**config.mk**
```make
export PLATFORM = asap7
export DESIGN_NAME = d_cache_responder
export DESIGN_NICKNAME = d
export VERILOG_FILES = /design/src/rtl/d_cache_responder_pkg.sv /design/src/rtl/d_cache_responder_wbuf.sv /design/src/rtl/d_cache_responder.sv
export SDC_FILE = /design/constraint.sdc
export NUM_CORES = 2
export LEC_CHECK = 0
export BUFFER_PORTS_ARGS = -buffer_cell BUFx2_ASAP7_75t_R
export CORE_MARGIN = 1
export CORE_UTILIZATION = 30
export CORNER = BC
export CTS_CLUSTER_DIAMETER = 5
export DETAILED_ROUTE_END_ITERATION = 10
export SETUP_SLACK_MARGIN = 20.0
export SLEW_MARGIN = 15
export SYNTH_ARGS = -nofsm -noshare
export SYNTH_HDL_FRONTEND = slang
export SYNTH_HIERARCHICAL = 1
export SYNTH_MEMORY_MAX_BITS = 65536
export SYNTH_MINIMUM_KEEP_SIZE = 0
export SYNTH_SLANG_ARGS = --single-unit
```
**constraint.sdc**
```tcl
# times in ps, capacitances in fF
create_clock -name clk -period 668 [get_ports clk]
set_input_delay 100.2 -clock clk [delete_from_list [all_inputs] [get_ports clk]]
set_output_delay 100.2 -clock clk [all_outputs]
set_load 1 [all_outputs]
```
**src/rtl/d_cache_responder_pkg.sv**
```systemverilog
// Shared types and default geometry for the data-cache responder.
// Address split is {tag, index, offset}; tag width derived by tag_width().
package d_cache_responder_pkg;

    localparam int DEF_INDEX_WIDTH        = 5;
    localparam int DEF_BLOCK_OFFSET_WIDTH = 2;
    localparam int DEF_ADDR_WIDTH         = 26;
    localparam int DEF_DATA_WIDTH         = 32;

    typedef enum logic {
        READ  = 1'b0,
        WRITE = 1'b1
    } mem_action_t;

    typedef enum logic [1:0] {
        IDLE    = 2'd0,
        RD_REQ  = 2'd1,
        RD_FILL = 2'd2,
        WR      = 2'd3
    } dcr_state_t;

    function automatic int tag_width(input int addr_w, input int index_w, input int offset_w);
        return addr_w - index_w - offset_w;
    endfunction

endpackage

```
**src/rtl/d_cache_responder_wbuf.sv**
```systemverilog
// One-entry write buffer: push completes a store immediately, drains via mem_wr_* in the background.
// Push only when empty; entry held stable until mem_wr_ready; used under D_CACHE_RESPONDER_WRITE_BUFFER_EN.
module d_cache_responder_wbuf #(
    parameter int ADDR_WIDTH = 26,
    parameter int DATA_WIDTH = 32
) (
    input  logic                  clk,
    input  logic                  rst,
    input  logic                  i_push_vld,
    input  logic [ADDR_WIDTH-1:0] i_push_addr,
    input  logic [DATA_WIDTH-1:0] i_push_dat,
    input  logic                  i_mem_wr_rdy,
    output logic                  o_full,
    output logic                  o_mem_wr_vld,
    output logic [ADDR_WIDTH-1:0] o_mem_wr_addr,
    output logic [DATA_WIDTH-1:0] o_mem_wr_dat
);

    logic                  r_full;
    logic [ADDR_WIDTH-1:0] r_addr;
    logic [DATA_WIDTH-1:0] r_dat;

    always_ff @(posedge clk) begin
        if (rst) begin
            r_full <= 1'b0;
            r_addr <= '0;
            r_dat  <= '0;
        end else if (i_push_vld && !r_full) begin
            r_full <= 1'b1;
            r_addr <= i_push_addr;
            r_dat  <= i_push_dat;
        end else if (r_full && i_mem_wr_rdy) begin
            r_full <= 1'b0;
        end
    end

    assign o_full        = r_full;
    assign o_mem_wr_vld  = r_full;
    assign o_mem_wr_addr = r_full ? r_addr : '0;
    assign o_mem_wr_dat  = r_full ? r_dat  : '0;

endmodule

```
**src/rtl/d_cache_responder.sv**
```systemverilog
// Direct-mapped write-through no-allocate D-cache responder; hits answer combinationally, one 4-beat refill at a time.
// out_valid=0 stalls the requester; D_CACHE_RESPONDER_WRITE_BUFFER_EN adds a one-entry background write buffer.
module d_cache_responder
    import d_cache_responder_pkg::*;
#(
    parameter int INDEX_WIDTH        = DEF_INDEX_WIDTH,
    parameter int BLOCK_OFFSET_WIDTH = DEF_BLOCK_OFFSET_WIDTH,
    parameter int ADDR_WIDTH         = DEF_ADDR_WIDTH,
    parameter int DATA_WIDTH         = DEF_DATA_WIDTH
) (
    input  logic                                   clk,
    input  logic                                   rst,
    input  logic                                   req_valid,
    input  logic                                   req_mem_action,
    input  logic [ADDR_WIDTH-1:0]                  req_addr,
    input  logic [DATA_WIDTH-1:0]                  req_data,
    output logic                                   out_valid,
    output logic [DATA_WIDTH-1:0]                  out_data,
    output logic                                   mem_rd_req_valid,
    input  logic                                   mem_rd_req_ready,
    output logic [ADDR_WIDTH-BLOCK_OFFSET_WIDTH-1:0] mem_rd_req_addr,
    input  logic                                   mem_rd_resp_valid,
    input  logic [DATA_WIDTH-1:0]                  mem_rd_resp_data,
    output logic                                   mem_wr_valid,
    input  logic                                   mem_wr_ready,
    output logic [ADDR_WIDTH-1:0]                  mem_wr_addr,
    output logic [DATA_WIDTH-1:0]                  mem_wr_data
);

    localparam int TAG_WIDTH = tag_width(ADDR_WIDTH, INDEX_WIDTH, BLOCK_OFFSET_WIDTH);
    localparam int LINES     = 1 << INDEX_WIDTH;
    localparam int WORDS     = 1 << BLOCK_OFFSET_WIDTH;
    localparam int LINE_W    = ADDR_WIDTH - BLOCK_OFFSET_WIDTH;

    logic [LINES-1:0]              r_valid;
    logic [TAG_WIDTH-1:0]          r_tag  [LINES];
    logic [DATA_WIDTH-1:0]         r_data [LINES][WORDS];
    dcr_state_t                    r_state;
    dcr_state_t                    w_state_nxt;
    logic [BLOCK_OFFSET_WIDTH-1:0] r_cnt;
    logic [LINE_W-1:0]             r_line;

    logic [TAG_WIDTH-1:0]          w_req_tag;
    logic [INDEX_WIDTH-1:0]        w_req_idx;
    logic [BLOCK_OFFSET_WIDTH-1:0] w_req_off;
    logic [INDEX_WIDTH-1:0]        w_fill_idx;
    logic [TAG_WIDTH-1:0]          w_fill_tag;
    logic                          w_hit;
    logic                          w_is_read;
    logic                          w_last_beat;
    logic                          w_wb_full;
    logic                          w_out_vld;
    logic                          w_rd_req_vld;
    logic                          w_wr_vld;
    logic                          w_fill_we;
    logic                          w_upd_we;
    logic                          w_latch;
    logic                          w_push;

    assign w_req_tag   = req_addr[ADDR_WIDTH-1 -: TAG_WIDTH];
    assign w_req_idx   = req_addr[BLOCK_OFFSET_WIDTH +: INDEX_WIDTH];
    assign w_req_off   = req_addr[BLOCK_OFFSET_WIDTH-1:0];
    assign w_fill_idx  = r_line[INDEX_WIDTH-1:0];
    assign w_fill_tag  = r_line[LINE_W-1 -: TAG_WIDTH];
    assign w_hit       = r_valid[w_req_idx] && (r_tag[w_req_idx] == w_req_tag);
    assign w_is_read   = (mem_action_t'(req_mem_action) == READ);
    assign w_last_beat = &r_cnt;

    always_ff @(posedge clk) begin
        if (rst) r_state <= IDLE;
        else     r_state <= w_state_nxt;
    end

    always_comb begin
        w_state_nxt = r_state;
        case (r_state)
            IDLE: if (req_valid) begin
                // A read miss must not overtake a buffered store still heading to memory.
                if (w_is_read) begin
                    if (!w_hit && !w_wb_full) w_state_nxt = RD_REQ;
                end
`ifndef D_CACHE_RESPONDER_WRITE_BUFFER_EN
                else begin
                    w_state_nxt = WR;
                end
`endif
            end
            RD_REQ:  if (mem_rd_req_ready) w_state_nxt = RD_FILL;
            RD_FILL: if (mem_rd_resp_valid && w_last_beat) w_state_nxt = IDLE;
            WR:      if (mem_wr_ready) w_state_nxt = IDLE;
            default: w_state_nxt = IDLE;
        endcase
    end

    always_comb begin
        w_out_vld    = 1'b0;
        w_rd_req_vld = 1'b0;
        w_wr_vld     = 1'b0;
        w_fill_we    = 1'b0;
        w_upd_we     = 1'b0;
        w_latch      = 1'b0;
        w_push       = 1'b0;
        if (!rst) begin
            case (r_state)
                IDLE: if (req_valid) begin
                    if (w_is_read) begin
                        w_out_vld = w_hit;
                        w_latch   = !w_hit && !w_wb_full;
                    end
`ifdef D_CACHE_RESPONDER_WRITE_BUFFER_EN
                    else if (!w_wb_full) begin
                        w_out_vld = 1'b1;
                        w_push    = 1'b1;
                        w_upd_we  = w_hit;
                    end
`endif
                end
                RD_REQ:  w_rd_req_vld = 1'b1;
                RD_FILL: w_fill_we = mem_rd_resp_valid;
                WR: begin
                    w_wr_vld = 1'b1;
                    if (mem_wr_ready) begin
                        w_out_vld = 1'b1;
                        w_upd_we  = w_hit;
                    end
                end
                default: ;
            endcase
        end
    end

    always_ff @(posedge clk) begin
        if (rst) begin
            r_valid <= '0;
            r_cnt   <= '0;
            r_line  <= '0;
        end else begin
            if (w_latch) r_line <= req_addr[ADDR_WIDTH-1:BLOCK_OFFSET_WIDTH];
            if (r_state == RD_REQ && mem_rd_req_ready) r_cnt <= '0;
            if (w_fill_we) begin
                r_cnt <= r_cnt + 1'b1;
                if (w_last_beat) r_valid[w_fill_idx] <= 1'b1;
            end
        end
    end

    // Tag and data arrays need no reset: the valid bits gate every use.
    always_ff @(posedge clk) begin
        if (w_fill_we) begin
            r_data[w_fill_idx][r_cnt] <= mem_rd_resp_data;
            if (w_last_beat) r_tag[w_fill_idx] <= w_fill_tag;
        end
        if (w_upd_we) r_data[w_req_idx][w_req_off] <= req_data;
    end

    assign out_valid        = w_out_vld;
    assign out_data         = w_out_vld ? r_data[w_req_idx][w_req_off] : '0;
    assign mem_rd_req_valid = w_rd_req_vld;
    assign mem_rd_req_addr  = w_rd_req_vld ? r_line : '0;

`ifdef D_CACHE_RESPONDER_WRITE_BUFFER_EN
    d_cache_responder_wbuf #(
        .ADDR_WIDTH (ADDR_WIDTH),
        .DATA_WIDTH (DATA_WIDTH)
    ) u_wbuf (
        .clk           (clk),
        .rst           (rst),
        .i_push_vld    (w_push),
        .i_push_addr   (req_addr),
        .i_push_dat    (req_data),
        .i_mem_wr_rdy  (mem_wr_ready),
        .o_full        (w_wb_full),
        .o_mem_wr_vld  (mem_wr_valid),
        .o_mem_wr_addr (mem_wr_addr),
        .o_mem_wr_dat  (mem_wr_data)
    );
`else
    assign w_wb_full    = 1'b0;
    assign mem_wr_valid = w_wr_vld;
    assign mem_wr_addr  = w_wr_vld ? req_addr : '0;
    assign mem_wr_data  = w_wr_vld ? req_data : '0;
`endif

endmodule

```
==> flow_metrics.tcl <==
set metrics [dict create \
    grt.overflow.total 0 \
    peakVddDrop_mv 5.37 \
    multiInputGateArea_sq_um 1530 \
    finish.utilization_pct 33.8 \
    seq_area_frac_synth_pct 44.0 \
    dpl.hpwl_um 77900 \
    grt_max_degree 122 \
    die_y_um 105 \
    required_ps 568 \
    route.detailed.wl_per_inst_um 4.90 \
    initial_utilization_pct 30.1 \
    synth_flop_cell "DFFHQNx1" \
    synthArstFlopShare_pct 0 \
    netlist_top_cells_area "DFFHQNx1 44%, AOI22x1 19%, AO21x1 9.8%, AND2x2 5.8%, BUFx2 4.1%" \
    yosys_warnings 32 \
    crit_cells 16 \
    drc 0 \
    drv_cap 0 \
    area_delta_synth_final_pct 12.2 \
    worst_ep_arrival_time_ps 612 \
    rsz0062_at_grt "true" \
    finalWorstSetupSlack_ps -44.2 \
    r2r_setup_slack_ps 132 \
    syn_nets 21900 \
    drive_gt1_share_pct 30.1 \
    gp_congestion 0.706 \
    wirelength_um 116000 \
    worstMarginPinSlew_ps 307 \
    ant_nets 0 \
    dp_cells 22500 \
    hold_class "flip-flop to flip-flop" \
    stdcell_count 23700 \
    drt-m2-wl_um 39900 \
    max_freq_mhz 1400 \
    syn_area_sq_um 3160 \
    setup_viol 30 \
    finalHoldViolCount 0 \
    synth_cell_type_count 45 \
    skew_ps 18.7 \
    final_area_sq_um 3540 \
    crit_family "compound AO/OA/AOI/OAI gates" \
    cts_sinks 4764 \
    first_global_vias 196000 \
    crit_start "req_addr[2]" \
    die-area_sq_um 10900 \
    clk_root_buffer_cell "BUFx24" \
    outcome "complete, but fails checks" \
    slew_violations 0 \
    period_share_pct 107 \
    end_kind "output port" \
    wl_m4_um 18400 \
    clk_pin_slew_ps 10 \
    first_pass_iters 6 \
    initialDrtViolationCount 5431 \
    nFillCells 43800 \
    rows 379 \
    io_pins 214 \
    antenna_cells 0 \
    criticalPathCategory "input pin to output port" \
    syn_avg_cell_area_sq_um 0.145 \
    grt_first_pass_wirelength_um 154000 \
    postPlaceCellArea_sq_um 3190 \
    critPathLaunchType "input pin" \
    wl_m3_um 53700 \
    cts_made_buffers 551 \
    portBuffers 213 \
    cp_num_buf_inv 5 \
    leakage_nw 2670 \
    track_usage_pct 12.1 \
    power.density_nw_per_um2 9400 \
    fp.dieW_um 105 \
    synth_seq_cells 4764 \
    cp_common_cell "AO21x1" \
    violations "setup timing" \
    clk_latency_ps 137 \
    path_cells "BUFx8 > BUFx16f > BUFx12f > BUFx6f > AND2x4 > AO21x1 > AO21x1 > AO21x1 > OAI21x1 > NAND2x1 > AO21x1 > AND3x1 > AO21x1 > NAND2x1 > OA211x2 > BUFx2" \
    syn_inst 21800 \
    synth_top_area_share_pct 44.0 \
    worstReg2RegStart "r_state[1]" \
    via_count 243000 \
    r2r_end "r_data[0][77]" \
    core_sq_um 10500 \
    via_per_inst 10.2 \
    synth_top_area_cell "DFFHQNx1" \
    max_stage_delay_ps 43 \
    cts.path.max_buffers 5 \
    fin_nets 21900 \
    crit_end "out_data[8]" \
    cts_tree "done" \
    ff2ff_path_depth 12 \
    maxSlewHeadroom_pct 4.18 \
    fin_crit_ps 712 \
    cp_max_fo 75 \
    regArea_sq_um 1390 \
    slowest_stage "AND2x4" \
    htree_levels 6 \
]
## Yosys cell counts (all sizes together), types with 4 or more instances
library cell and count:
INV 385, OAI22 4, NAND3 6, AND2 2100, BUF 2710, OAI21 206, DFFHQN 4764, AO21 3558
AND5 13, AO31 4, AO22 44, OR2 257, OR3 224, AOI22 4098, OR4 17, XNOR2 5
AOI211 39, NOR2 51, AND3 859, AO221 32, AND4 14, AOI221 7, OA21 304, OA211 696
NAND2 764, OA221 27, AOI21 575, AO32 17
## sequential cells by signal (all words and copies together) (netlist names)
name and count:
r_valid 32, r_cnt 2, r_state 2, r_line 24, r_data 4096, r_tag 608
## power breakdown
group | switching [W] | internal (W)
Sequential | 0.000212 | 0.0112
Clock | 0.00566 | 0.0132
Combinational | 0.00191 | 0.00106
## final cells by class
type | instances | share of cell area [%]
Clock buffer | 747 | 8.11
Clock inverter | 238 | 1.24
Inverter | 385 | 0.494
Multi-Input combinational cell | 13900 | 43.2
Sequential cell | 4764 | 39.2
Tap cell | 1520 | 1.25
Timing Repair Buffer | 2132 | 6.48
Timing Repair inverter | 4 | 0.0115
## stage by stage
stage                     setup WS (ps)  hold slack (ps)  setup TNS [ps]  total power [W]
final                             -44.2             34.7            -438           0.0333
after global routing              -3.52             30.9           -21.8           0.0337
after CTS                          20.0            0.420               0           0.0332
after detailed placement          -15.1             34.3           -59.6           0.0146
after global placement            -14.0             34.0           -54.4           0.0146
after floorplan                     155             33.3               0           0.0140
## logic make-up after synthesis
| family | Yosys count | synth area share, % |
|---|---|---|
| flops | 4764 | 44.0 |
| compound gates | 9620 | 36.2 |
| buf+inv | 3095 | 7.67 |
| simple gates | 4305 | 12.1 |
| xor+xnor | 7 | 0.0356 |
## worst reg2reg max path, stage by stage, from the launching register on
cell      delay, ps
DFFHQNx1         52
INVx1            21
AND3x2           57
AND2x2           44
AND5x1           50
AND3x2           35
AND2x4           29
BUFx6f           24
NAND2x1          72
BUFx3            38
AND3x1           36
BUFx6f           21
AOI22x1          34
## metal layers
metal	track usage, %	vias to the layer above	part of all wire, %
M5	2.26	146	2.9
M4	5.56	2070	16
M1	-	78500	-
M3	23.4	21600	46
M2	27.4	140000	34
M6	0.797	4	0.76
M7	0	-	0
## what timing repair did
item | in CTS | in global routing
setup buffers | 15 | 39
resized for setup | 9 | 95
pin swaps | 9 | 31
endpoints found under the hold margin | 140 | 0
setup endpoints to repair | 29 | 33
gates cloned | 0 | 10
hold buffers | 144 | 0
## cells in the final DEF (no fill, tap or decap), drive strengths merged, types with 544 or more instances in the layout
cell type,count
AOI22,4098
AND3,859
AOI21,575
AND2,2100
AO21,3558
INV,544
NAND2,764
BUF,2879
DFFHQN,4764
OA211,696
## worst min-delay path by stage
| stage | startpoint | endpoint | slack, ps | cells past startpoint |
|---|---|---|---|---|
| 3_3_place_gp | r_data[2][70] | r_data[2][70] | 34 | 1 |
| 6_report | r_data[2][108] | r_data[2][108] | 35 | 1 |
| 2_1_floorplan | r_data[2][108] | r_data[2][108] | 33 | 1 |
| 4_1_cts | req_data[3] | r_data[9][99] | 0.4 | 4 |
| 5_1_grt | req_addr[25] | r_line[23] | 31 | 7 |
| 3_5_place_dp | r_data[2][115] | r_data[2][115] | 34 | 1 |
(Power assumes the default switching activity.)
